File: src/rtl/uart_tx.sv
`timescale 1ns/1ps
`default_nettype none
// ============================================================================
// Module  : uart_tx
// Purpose : FIFO-buffered UART transmitter; 7/8 data bits, optional even
//           parity, switch-selected bit rate latched per frame.
// Rev     : 1.0
// ============================================================================
module uart_tx #(
    parameter int CLKS_9600   = 5208,
    parameter int CLKS_115200 = 434,
    parameter int FIFO_DEPTH  = 8
) (
    input  logic                        clk,
    input  logic                        rst,
    input  logic [7:0]                  data_in,
    input  logic                        write_enable,
    input  logic                        SW0,
    input  logic                        SW1,
    input  logic                        SW2,
    output logic                        Tx,
    output logic                        busy,
    output logic                        full,
    output logic                        empty,
    output logic [$clog2(FIFO_DEPTH):0] count,
    output logic                        drop_err
);
    localparam int          AW        = $clog2(FIFO_DEPTH);
    localparam logic [12:0] LAST_SLOW = 13'(CLKS_9600 - 1);
    localparam logic [12:0] LAST_FAST = 13'(CLKS_115200 - 1);
    localparam logic [AW:0] DEPTH_CNT = FIFO_DEPTH[AW:0];

    typedef enum logic [2:0] {
        S_IDLE   = 3'd0,
        S_START  = 3'd1,
        S_DATA   = 3'd2,
        S_PARITY = 3'd3,
        S_STOP   = 3'd4
    } state_t;

    logic [7:0]    mem_q [FIFO_DEPTH];
    logic [AW-1:0] wr_ptr_q, rd_ptr_q;
    logic [AW:0]   count_q, count_d;
    logic          full_q, empty_q, drop_q;
    logic          push, pop, load, bit_end;
    logic [7:0]    head;

    state_t        state_q, state_d;
    logic [7:0]    shift_q, shift_d;
    logic          par_q, par_d;
    logic          cfg_par_q, cfg_par_d;
    logic          cfg_8b_q, cfg_8b_d;
    logic          cfg_fast_q, cfg_fast_d;
    logic [12:0]   baud_q, baud_d;
    logic [2:0]    bit_q, bit_d;
    logic          tx_q, tx_d;

    // A write to a full FIFO still lands when the FSM pops the same cycle.
    assign push = write_enable && (!full_q || pop);
    assign head = mem_q[rd_ptr_q];

    always_comb begin
        count_d = count_q;
        case ({push, pop})
            2'b10:   count_d = count_q + 1'b1;
            2'b01:   count_d = count_q - 1'b1;
            default: count_d = count_q;
        endcase
    end

    always_ff @(posedge clk) begin
        if (push) begin
            mem_q[wr_ptr_q] <= data_in;
        end
    end

    always_ff @(posedge clk or negedge rst) begin
        if (!rst) begin
            wr_ptr_q <= '0;
            rd_ptr_q <= '0;
            count_q  <= '0;
            full_q   <= 1'b0;
            empty_q  <= 1'b1;
            drop_q   <= 1'b0;
        end else begin
            if (push) wr_ptr_q <= wr_ptr_q + 1'b1;
            if (pop)  rd_ptr_q <= rd_ptr_q + 1'b1;
            count_q <= count_d;
            full_q  <= (count_d == DEPTH_CNT);
            empty_q <= (count_d == '0);
            drop_q  <= write_enable && full_q && !pop;
        end
    end

    always_comb begin
        state_d    = state_q;
        shift_d    = shift_q;
        par_d      = par_q;
        cfg_par_d  = cfg_par_q;
        cfg_8b_d   = cfg_8b_q;
        cfg_fast_d = cfg_fast_q;
        bit_d      = bit_q;
        load       = 1'b0;
        pop        = 1'b0;
        bit_end    = (baud_q == (cfg_fast_q ? LAST_FAST : LAST_SLOW));

        case (state_q)
            S_IDLE: begin
                if (!empty_q) load = 1'b1;
            end
            S_START: begin
                if (bit_end) begin
                    state_d = S_DATA;
                    bit_d   = '0;
                end
            end
            S_DATA: begin
                if (bit_end) begin
                    shift_d = {1'b0, shift_q[7:1]};
                    if (bit_q == {2'b11, cfg_8b_q}) begin
                        state_d = cfg_par_q ? S_PARITY : S_STOP;
                    end else begin
                        bit_d = bit_q + 3'd1;
                    end
                end
            end
            S_PARITY: begin
                if (bit_end) state_d = S_STOP;
            end
            S_STOP: begin
                if (bit_end) begin
                    if (!empty_q) load = 1'b1;
                    else          state_d = S_IDLE;
                end
            end
            default: state_d = S_IDLE;
        endcase

        // Frame config is captured together with the byte, so switch changes
        // only ever affect the next frame.
        if (load) begin
            pop        = 1'b1;
            state_d    = S_START;
            shift_d    = head;
            par_d      = ^(head & {SW1, 7'h7F});
            cfg_par_d  = SW0;
            cfg_8b_d   = SW1;
            cfg_fast_d = SW2;
        end

        baud_d = (bit_end || (state_d != state_q) || (state_q == S_IDLE))
                 ? 13'd0 : baud_q + 13'd1;

        case (state_d)
            S_START:  tx_d = 1'b0;
            S_DATA:   tx_d = shift_d[0];
            S_PARITY: tx_d = par_d;
            default:  tx_d = 1'b1;
        endcase
    end

    always_ff @(posedge clk or negedge rst) begin
        if (!rst) begin
            state_q    <= S_IDLE;
            shift_q    <= '0;
            par_q      <= 1'b0;
            cfg_par_q  <= 1'b0;
            cfg_8b_q   <= 1'b0;
            cfg_fast_q <= 1'b0;
            baud_q     <= '0;
            bit_q      <= '0;
            tx_q       <= 1'b1;
        end else begin
            state_q    <= state_d;
            shift_q    <= shift_d;
            par_q      <= par_d;
            cfg_par_q  <= cfg_par_d;
            cfg_8b_q   <= cfg_8b_d;
            cfg_fast_q <= cfg_fast_d;
            baud_q     <= baud_d;
            bit_q      <= bit_d;
            tx_q       <= tx_d;
        end
    end

    assign Tx       = tx_q;
    assign busy     = (state_q != S_IDLE);
    assign full     = full_q;
    assign empty    = empty_q;
    assign count    = count_q;
    assign drop_err = drop_q;

endmodule
`default_nettype wire

File: config.mk
export PLATFORM = asap7
export DESIGN_NAME = uart_tx
export DESIGN_NICKNAME = d
export VERILOG_FILES = /design/src/rtl/uart_tx.sv
export SDC_FILE = /design/constraint.sdc
export NUM_CORES = 1
export LEC_CHECK = 0
export BUFFER_PORTS_ARGS = -buffer_cell BUFx2_ASAP7_75t_R
export CORE_AREA = 1 1 12 14.9
export CORNER = WC
export CTS_BUF_LIST = BUFx8_ASAP7_75t_R
export CTS_CLUSTER_DIAMETER = 5
export DETAILED_ROUTE_END_ITERATION = 16
export DIE_AREA = 0 0 13 15.9
export HOLD_SLACK_MARGIN = 6.0
export PLACE_DENSITY = 0.72
export RECOVER_POWER = 25
export SLEW_MARGIN = 10
export SYNTH_ARGS = -nofsm -noshare
export SYNTH_HDL_FRONTEND = slang
export SYNTH_SLANG_ARGS = --single-unit
export TNS_END_PERCENT = 20
File: constraint.sdc
# times in ps, capacitances in fF
create_clock -name clk -period 1520 [get_ports clk]
set_input_delay 76 -clock clk [delete_from_list [all_inputs] [get_ports clk]]
set_output_delay 76 -clock clk [all_outputs]
set_load 2 [all_outputs]
==> results.py, run 1 <==
metrics = {
    "logic_synthesis": {
        "ys_ff_latch": 109,
        "synth_cell_types": 37,
        "netlist_top_cells_area": "DFFHQNx1 (23%), DFFASRHQNx1 (21%), NAND2x1 (7.8%)",
        "yosysWarnings": 1,
        "synth_top_cell_by_area": "DFFHQNx1",
        "synth_top_area_share_pct": 23.2,
        "ys_seq_area_share_pct": 44.3,
        "syn-cell-area_um2": 80.6,
        "synthCells": 588,
        "synth_area_per_cell_um2": 0.137,
    },
    "clocking": {
        "cts_resized": 0,
        "postCtsSetupRepairBufs": 0,
        "cts-root-buf": "BUFx8",
        "cts_buffers": 9,
        "cts_num_sinks": 109,
        "cts_tree": "done",
        "path_clk_slew_ps": 29,
        "cts_max_level": 3,
        "clock_latency_ps": 80,
        "clock_path_buffers": 2,
        "hold_buffers": 0,
    },
    "placement": {
        "portBuffers": 22,
        "pre_cts_ws_ps": 771,
        "dp_hpwl_mm": 1.02,
        "dpl_cell_area_um2": 84.1,
        "gp_congestion": 0.563,
    },
    "power": {
        "power.density_nw_per_um2": 4090,
        "ir_drop_v": 0.00155,
        "p_leak_nw": 833,
    },
    "critical_path": {
        "cp_top_family": "buffers and inverters",
        "crit_cells": 9,
        "crit_slowest_cell": "INVx1",
        "cp_max_fo": 36,
        "path_class": "flip-flop to flip-flop",
        "arrival_ps": 810,
        "crit_chain": "BUFx2 -> INVx1 -> OA211x2 -> OR3x1 -> OA21x2 -> XOR2x2 -> XNOR2x2 -> XNOR2x1 -> AO21x1",
        "cp.buffers_inverters": 2,
        "endpoint_kind": "flip-flop",
        "cp.required_ps": 1570,
        "max_stage_delay_ps": 168,
        "rr_worst_depth": 9,
        "startpoint_type": "flip-flop",
    },
    "timing": {
        "fin_crit_ps": 760,
        "final.setup_skew_ps": 5.51,
        "post-route-period-util_pct": 50.0,
        "finalMaxSlewViolations": 0,
        "rsz0062_at_grt": "no",
        "fin_ws_ps": 760,
        "slew_headroom_pct": 15.5,
        "tightest_slew_ps": 271,
        "fin_tns_setup_ps": 0,
        "hold_viol": 0,
        "setup_viol": 0,
        "max_freq_ghz": 1.32,
    },
    "layout": {
        "syn_to_final_growth_pct": 7.29,
        "drive_above_1_share_pct": 24.8,
        "layout_common_cells": "NAND2x1 (72), DFFHQNx1 (64), INVx1 (63), AO21x1 (57), NOR2x1 (48)",
        "final_common_cell": "NAND2x1",
        "fin_area_um2": 86.5,
        "postLayoutCoreUtil_pct": 57.3,
        "fin_nets": 652,
        "antennaDiodeCount": 0,
    },
    "job": {
        "max_cap_violations": 0,
    },
    "floorplan": {
        "die_w_um": 13,
        "ioPinCount": 23,
        "coreArea_um2": 151,
        "rows": 51,
        "die_h_um": 15.9,
        "start_util_pct": 53.4,
        "dieArea_um2": 207,
    },
    "global_routing": {
        "grt_pass1_wl_mm": 2.27,
        "grt_max_degree": 37,
        "grt_pass1_vias": 4759,
        "grt_util_all_layers_pct": 8.61,
        "grt_overflow": 0,
    },
    "detailed_routing": {
        "viasPerCell": 6.95,
        "first_iter_violations": 107,
        "detail_route.wl_per_cell_um": 1.91,
        "drt-total-wl_mm": 1.42,
        "drtAntennaViolNets": 0,
        "drtPass1Iterations": 6,
        "drcViolationCount": 0,
        "vias": 5174,
    },
    "outcome": {
        "status": "complete, no violations",
    },
    "hold_path": {
        "min_path_type": "primary input to async pin",
    },
}
[cells by family (layout without fill, tap and decap cells)]
kind of cell | count (synthesis) | after routing | share of synthesized area, %
simple gates | 205 | 205 | 23.7
compound gates | 155 | 155 | 19.9
flops | 109 | 109 | 44.3
buf+inv | 96 | 106 | 7.56
xor+xnor | 21 | 21 | 4.23
fa+ha+maj | 1 | 1 | 0.253
other cells | 1 | 45 | 0.0543
[metrics by stage]
stage,std cells,power [mW],hold WS (ps)
after floorplan,632,0.298,33.2
after global placement,728,0.310,77.0
after detailed placement,728,0.312,77.4
after CTS,744,0.354,25.7
after global routing,744,0.366,24.3
final,744,0.354,24.2
[per-layer routing]
layer / part of all wire (%) / routed length [µm] / up-vias / track usage (%)
M7: 0 / 0 / - / 0
M4: 6.4 / 91 / 27 / 1.63
M3: 54 / 770 / 236 / 19.0
M5: 1.8 / 26 / 0 / 2.30
M1: - / - / 2017 / -
M6: 0 / 0 / 0 / 0
M2: 37 / 531 / 2894 / 18.7
[synth_stat cells]
library cell,instances
NAND2x2,1
TIEHIx1,1
OR5x1,4
AO22x1,2
AND2x2,16
BUFx3,5
AO21x1,57
OA21x2,37
INVx2,1
INVx1,63
AND4x2,1
AND4x1,7
XNOR2x1,3
OR3x1,15
NOR2x1,48
OA211x2,25
AND3x1,21
AO31x2,1
OR2x2,7
OAI21x1,11
AO21x2,5
AND5x1,2
OR4x1,7
AO32x1,7
AOI21x1,7
XOR2x2,5
NAND2x1,72
DFFHQNx1,64
XNOR2x2,13
AND5x2,3
BUFx2,15
FAx1,1
AO221x1,1
NOR3x1,1
DFFASRHQNx1,45
AO33x2,2
BUFx6f,12
[final cells by class]
cell class              instances  area (µm²)
multi-input cells             382        38.7
fillers                       808        64.5
tie cells                      45        1.97
flip-flops and latches        109        35.7
clock buffers                  11        1.92
clock inverters                 5       0.437
repair buffers                 26        1.90
well taps                     102        2.97
inverters                      64        2.81
[state kept, by name, indices dropped and copies added (netlist names)]
signal,cells
cfg_8b_q,1
bit_q,3
state_q,3
wr_ptr_q,3
shift_q,8
baud_q,13
drop_err,1
par_q,1
empty,1
rd_ptr_q,3
cfg_fast_q,1
Tx,1
full,1
count,4
mem_q,64
cfg_par_q,1
[power by group]
group / switching, mW / total, mW / internal, mW
Sequential: 0.0257 / 0.141 / 0.115
Clock: 0.0222 / 0.0428 / 0.0206
Combinational: 0.0744 / 0.170 / 0.0948
Total: 0.122 / 0.354 / 0.231
[final timing paths]
kind / startpoint / end / slack (ps)
worst max-delay path: rd_ptr_q[0]$_DFFE_PN0P_ / par_q$_DFF_PN0_ / 760
worst min-delay path: rst / baud_q[10]$_DFF_PN0_ / 24
worst max register to register: rd_ptr_q[0]$_DFFE_PN0P_ / par_q$_DFF_PN0_ / 760
worst min register to register: mem_q[7][3]$_DFFE_PP_ / mem_q[7][3]$_DFFE_PP_ / 77
max in group asynchronous: rst / shift_q[5]$_DFFE_PN0P_ / 1339
min in group clk: SW1 / cfg_8b_q$_DFFE_PN0P_ / 28
Note: power is estimated with default switching activity, not from simulation.
==> run 2: changes to the inputs <==
--- a/config.mk
+++ b/config.mk
@@ -13,7 +13,7 @@
 export DETAILED_ROUTE_END_ITERATION = 16
 export DIE_AREA = 0 0 13 15.9
 export HOLD_SLACK_MARGIN = 6.0
-export PLACE_DENSITY = 0.72
+export PLACE_DENSITY = 0.75
 export RECOVER_POWER = 25
 export SLEW_MARGIN = 10
 export SYNTH_ARGS = -nofsm -noshare
==> constraint.sdc (replaced) <==
# times in ps, capacitances in fF
create_clock -name clk -period 620 [get_ports clk]
set_input_delay 31 -clock clk [delete_from_list [all_inputs] [get_ports clk]]
set_output_delay 31 -clock clk [all_outputs]
set_load 2 [all_outputs]
==> run 2 against run 1 <==
Combinational power grew to 2.5 times the previous value. Die area unchanged. Clock skew rose by 0.37 ps. Clock power grew 140%. Non-clock buffer count is 31 higher. Largest power group unchanged. Power up 150%. Core utilization rose by 1.6 points. Largest cell class unchanged.
==> results.py, run 2 (synthesis gave the netlist of run 1 again) <==
metrics = {
    "layout": {
        "largest_reg_flops": 64,
        "top_regs": "mem_q: 64 flops, baud_q: 13 flops, shift_q: 8 flops",
        "layout_common_cells": "NAND2x1 (72), INVx1 (64), DFFHQNx1 (64), AO21x1 (57), BUFx2 (53)",
        "regMostFlops": "mem_q",
        "syn_to_final_growth_pct": 10.3,
        "final_cells": 775,
        "antennaDiodeCount": 0,
        "final_common_cell": "NAND2x1",
        "fin_nets": 683,
        "drive_above_1_share_pct": 28.1,
    },
    "global_routing": {
        "grt_util_all_layers_pct": 8.72,
        "grt_pass1_wl_mm": 2.30,
        "grt_pass1_vias": 4853,
        "grt_max_degree": 30,
        "grt_overflow": 0,
    },
    "critical_path": {
        "cp_max_fo": 5,
        "endpoint_kind": "flip-flop",
        "cp.required_ps": 671,
        "rr_worst_depth": 10,
        "crit_chain": "AND4x2 -> AND3x1 -> AO31x2 -> AO21x2 -> AND3x1 -> INVx1 -> FAx1 -> NOR2x1 -> OA21x2 -> AND3x1",
        "max_stage_delay_ps": 110,
        "cp_top_family": "simple AND/OR/NAND/NOR gates",
        "crit_top_cell": "AND3x1",
        "startpoint_type": "flip-flop",
        "r2r_end": "full$_DFF_PN0_",
        "r2r_slack_ps": 28,
        "arrival_ps": 644,
        "crit_slowest_cell": "DFFASRHQNx1",
        "path_class": "flip-flop to flip-flop",
        "crit_cells": 10,
        "cp.buffers_inverters": 1,
        "r2r-start": "baud_q[10]$_DFF_PN0_",
    },
    "detailed_routing": {
        "first_iter_violations": 107,
        "drt-total-wl_mm": 1.43,
        "detail_route.wl_per_cell_um": 1.84,
        "drtPass1Iterations": 4,
        "vias": 5281,
        "viasPerCell": 6.81,
        "drtAntennaViolNets": 0,
        "drcViolationCount": 0,
    },
    "placement": {
        "placed_cells": 746,
        "dp_hpwl_mm": 1.02,
        "gp_congestion": 0.552,
        "portBuffers": 22,
    },
    "hold_path": {
        "min_path_type": "primary input to async pin",
    },
    "clocking": {
        "clock_path_buffers": 2,
        "path_clk_slew_ps": 30,
        "cts_max_level": 3,
        "cts_buffers": 9,
        "cts-root-buf": "BUFx8",
        "cts_tree": "done",
        "cts_num_sinks": 109,
        "postCtsSetupRepairBufs": 0,
        "clock_latency_ps": 81,
    },
    "power": {
        "p_total_mw": 0.871,
        "power.density_nw_per_um2": 9800,
        "ir_drop_v": 0.00324,
        "p_leak_nw": 872,
    },
    "floorplan": {
        "die_h_um": 15.9,
        "ioPinCount": 23,
        "coreArea_um2": 151,
        "die_w_um": 13,
        "rows": 51,
        "dieArea_um2": 207,
        "start_util_pct": 53.4,
    },
    "timing": {
        "tightest_slew_ps": 191,
        "fin_tns_setup_ps": 0,
        "hold_viol": 0,
        "slew_headroom_pct": 40.2,
        "finalMaxSlewViolations": 0,
        "max_freq_ghz": 1.69,
        "post-route-period-util_pct": 95.6,
        "rsz0062_at_grt": "no",
        "fin_crit_ps": 592,
        "final.setup_skew_ps": 5.88,
        "setup_viol": 0,
    },
    "job": {
        "max_cap_violations": 0,
    },
    "outcome": {
        "status": "complete, no violations",
    },
}
run 2: cell types whose count changed in the layout (fill, tap and decap cells not counted), moves of 2 or more:
cell	before	now
BUFx8	11	9
INVx4	3	0
INVx6	0	2
BUFx2	26	53
BUFx3	0	3
run 2: worst register-to-register path, stage delays in order (launching register included):
cell and delay (ps):
DFFASRHQNx1 110, AND4x2 69, AND3x1 44, AO31x2 41, AO21x2 37, AND3x1 45, INVx1 21, FAx1 97
NOR2x1 27, OA21x2 38, AND3x1 37
run 2: cell type report:
type                       instances  area (µm²)
inverter                          64        2.81
clock buffer                       9        1.57
tie                               45        1.97
sequential                       109        35.7
timing repair buffer              57        4.24
clock inverter                     7       0.831
fill                             799        62.1
multi-input combinational        382        38.7
tap                              102        2.97
run 2: repair_timing:
item / 4_1_cts / 5_1_grt
resized for setup: 0 / 0
hold buffers: 13 / 0
hold endpoints to repair: 88 / 0
run 2: worst max path at each step:
| stage | start | end | slack, ps |
|---|---|---|---|
| floorplan | baud_q[1]$_DFF_PN0_ | empty$_DFF_PN1_ | 29 |
| global placement | baud_q[10]$_DFF_PN0_ | empty$_DFF_PN1_ | 52 |
| detailed placement | baud_q[10]$_DFF_PN0_ | full$_DFF_PN0_ | 40 |
| CTS | baud_q[10]$_DFF_PN0_ | full$_DFF_PN0_ | 36 |
| global route | baud_q[10]$_DFF_PN0_ | full$_DFF_PN0_ | 11 |
| finish | baud_q[10]$_DFF_PN0_ | full$_DFF_PN0_ | 28 |
run 2: per-layer routing:
| layer | vias to the layer above | global-route usage (%) | wire (µm) | share of wire (%) |
|---|---|---|---|---|
| M7 | - | 0 | 0 | 0 |
| M3 | 254 | 18.9 | 758 | 53 |
| M5 | 0 | 2.92 | 41 | 2.9 |
| M6 | 0 | 0 | 0 | 0 |
| M2 | 2907 | 18.8 | 516 | 36 |
| M1 | 2078 | - | - | - |
| M4 | 42 | 1.72 | 111 | 7.8 |
run 2: through the flow:
| step | utilization (%) | hold slack, ps | setup WS [ps] | cell area (µm²) |
|---|---|---|---|---|
| after global placement | 56.7 | 70.3 | 51.6 | 85.5 |
| after detailed placement | 56.7 | 71.0 | 40.1 | 85.5 |
| after global routing | 58.9 | 7.34 | 10.6 | 88.9 |
| after CTS | 58.9 | 7.36 | 35.7 | 88.9 |
| after floorplan | - | -11.8 | 28.6 | 82.5 |
| final | 58.9 | 6.48 | 27.5 | 88.9 |
run 2: report_power, final:
part           internal (mW)  switching [mW]
registers              0.282          0.0599
clock network         0.0437          0.0576
logic                  0.238           0.189
==> run 3: changes to the inputs <==
--- a/config.mk
+++ b/config.mk
@@ -8,7 +8,6 @@
 export BUFFER_PORTS_ARGS = -buffer_cell BUFx2_ASAP7_75t_R
 export CORE_AREA = 1 1 12 14.9
 export CORNER = WC
-export CTS_BUF_LIST = BUFx8_ASAP7_75t_R
 export CTS_CLUSTER_DIAMETER = 5
 export DETAILED_ROUTE_END_ITERATION = 16
 export DIE_AREA = 0 0 13 15.9
==> run 3 against run 2 <==
Clock-buffer cell count rose by 2. Via count up 0.42%. Sequential power hardly changed. Wire length increased by 2.2%. Worst hold slack gained 3.6 ps. Die area is the same. Sequential share of layout area fell by 0.34 points. Setup slack worse by 2.9 ps. First-iteration DRC count increased by 52%. Power down 1.4%. Register-to-register slack worse by 3 ps. Clock power decreased by 13%. Critical path type unchanged. Critical endpoint unchanged.
==> results.py, run 3 (synthesis gave the netlist of run 1 again) <==
metrics = {
    "critical_path": {
        "r2r_slack_ps": 25,
        "crit_chain": "AND4x2 -> AND3x1 -> AO31x2 -> AO21x2 -> AND3x1 -> INVx1 -> FAx1 -> NOR2x1 -> OA21x2 -> AND3x1",
        "startpoint_type": "flip-flop",
        "crit_top_cell": "AND3x1",
        "max_stage_delay_ps": 115,
        "arrival_ps": 668,
        "cp.buffers_inverters": 1,
        "endpoint_kind": "flip-flop",
        "cp.required_ps": 693,
        "cp_max_fo": 5,
        "rr_worst_depth": 10,
        "cp_top_family": "simple AND/OR/NAND/NOR gates",
        "path_class": "flip-flop to flip-flop",
        "r2r_end": "full$_DFF_PN0_",
        "crit_slowest_cell": "DFFASRHQNx1",
        "r2r-start": "baud_q[10]$_DFF_PN0_",
    },
    "timing": {
        "max_freq_ghz": 1.68,
        "tightest_slew_ps": 167,
        "hold_viol": 0,
        "fin_crit_ps": 595,
        "fin_hold_ws_ps": 10.0,
        "final.setup_skew_ps": 8.43,
        "slew_headroom_pct": 48.0,
        "setup_viol": 0,
        "finalMaxSlewViolations": 0,
        "post-route-period-util_pct": 96.0,
        "rsz0062_at_grt": "no",
        "fin_tns_setup_ps": 0,
    },
    "floorplan": {
        "ioPinCount": 23,
        "die_w_um": 13,
        "coreArea_um2": 151,
        "start_util_pct": 53.4,
        "die_h_um": 15.9,
        "dieArea_um2": 207,
        "rows": 51,
    },
    "detailed_routing": {
        "first_iter_violations": 163,
        "drtAntennaViolNets": 0,
        "drt-total-wl_mm": 1.46,
        "drtPass1Iterations": 4,
        "vias": 5303,
        "detail_route.wl_per_cell_um": 1.84,
        "drcViolationCount": 0,
        "viasPerCell": 6.70,
    },
    "hold_path": {
        "whs_endpoint": "drop_err$_DFF_PN0_",
        "min_path_type": "primary input to flip-flop",
        "worstHoldStart": "write_enable",
        "hold_depth": 3,
    },
    "layout": {
        "antennaDiodeCount": 0,
        "drive_above_1_share_pct": 30.0,
        "syn_to_final_growth_pct": 11.2,
        "seq_area_um2": 35.7,
        "layout_common_cells": "NAND2x1 (72), BUFx2 (71), DFFHQNx1 (64), INVx1 (63), AO21x1 (57)",
        "regMostFlops": "mem_q",
        "fill_cells": 812,
        "fin_nets": 700,
        "multi_input_area_um2": 38.7,
        "final_common_cell": "NAND2x1",
        "top_regs": "mem_q: 64 flops, baud_q: 13 flops, shift_q: 8 flops",
        "largest_reg_flops": 64,
    },
    "clocking": {
        "cts_max_level": 3,
        "cts_num_sinks": 109,
        "postCtsSetupRepairBufs": 0,
        "cts_buffers": 9,
        "cts-root-buf": "BUFx4",
        "clock_path_buffers": 2,
        "cts_tree": "done",
        "path_clk_slew_ps": 48,
        "cts_resized": 0,
        "clock_latency_ps": 100,
    },
    "placement": {
        "gp_congestion": 0.552,
        "dp_hpwl_mm": 1.02,
        "portBuffers": 22,
    },
    "outcome": {
        "status": "complete, no violations",
    },
    "power": {
        "p_leak_nw": 877,
        "ir_drop_v": 0.00359,
        "power.density_nw_per_um2": 9580,
    },
    "global_routing": {
        "grt_overflow": 0,
        "grt_pass1_vias": 4918,
        "grt_util_all_layers_pct": 8.89,
        "grt_max_degree": 30,
        "grt_pass1_wl_mm": 2.35,
    },
    "job": {
        "max_cap_violations": 0,
    },
}
[run 3: worst min-delay path, cell delays in order]
cell	delay [ps]
BUFx2	23
BUFx2	44
AND2x2	40
[run 3: per-stage QoR]
stage / instances / setup WS [ps] / utilization [%] / power, mW / instance area, µm²
after floorplan: 632 / 28.6 / - / 0.730 / 82.5
after global placement: 746 / 51.6 / 56.7 / 0.767 / 85.5
after detailed placement: 746 / 40.1 / 56.7 / 0.773 / 85.5
after CTS: 791 / 32.9 / 59.3 / 0.859 / 89.6
after global routing: 792 / 8.15 / 59.4 / 0.888 / 89.6
final: 792 / 24.6 / 59.4 / 0.859 / 89.6
[run 3: final cells by class]
| type | instances | share of cell area, % |
|---|---|---|
| Timing Repair Buffer | 74 | 6.12 |
| Tap cell | 102 | 3.32 |
| Clock buffer | 11 | 1.33 |
| Clock inverter | 5 | 0.813 |
| Sequential cell | 109 | 39.9 |
| Inverter | 64 | 3.14 |
| Tie cell | 45 | 2.20 |
| Multi-Input combinational cell | 382 | 43.2 |
[run 3: how the worst max path moves through the flow]
| stage | startpoint | end | slack (ps) | depth (start not counted) |
|---|---|---|---|---|
| after floorplan | baud_q[1]$_DFF_PN0_ | empty$_DFF_PN1_ | 29 | 11 |
| after global placement | baud_q[10]$_DFF_PN0_ | empty$_DFF_PN1_ | 52 | 10 |
| after detailed placement | baud_q[10]$_DFF_PN0_ | full$_DFF_PN0_ | 40 | 10 |
| after CTS | baud_q[10]$_DFF_PN0_ | full$_DFF_PN0_ | 33 | 10 |
| after global routing | baud_q[10]$_DFF_PN0_ | full$_DFF_PN0_ | 8 | 10 |
| final | baud_q[10]$_DFF_PN0_ | full$_DFF_PN0_ | 25 | 10 |
[run 3: timing repair]
item,CTS,global route
hold buffers,29,1
hold endpoints to repair,93,3
endpoints found under the setup margin,0,0
[run 3: power by group]
group	total [mW]	internal, mW	switching [mW]	leakage (nW)
sequential	0.341	0.281	0.0599	300
clock	0.0879	0.0316	0.0563	29.0
combinational	0.430	0.239	0.190	547
[run 3: per-layer routing]
metal | GRT usage [%] | wire length [µm] | vias to the layer above
M4 | 1.90 | 109 | 27
M7 | 0 | 0 | -
M5 | 2.06 | 32 | 0
M3 | 19.6 | 786 | 232
M6 | 0 | 0 | 0
M1 | - | - | 2112
M2 | 19.4 | 532 | 2932
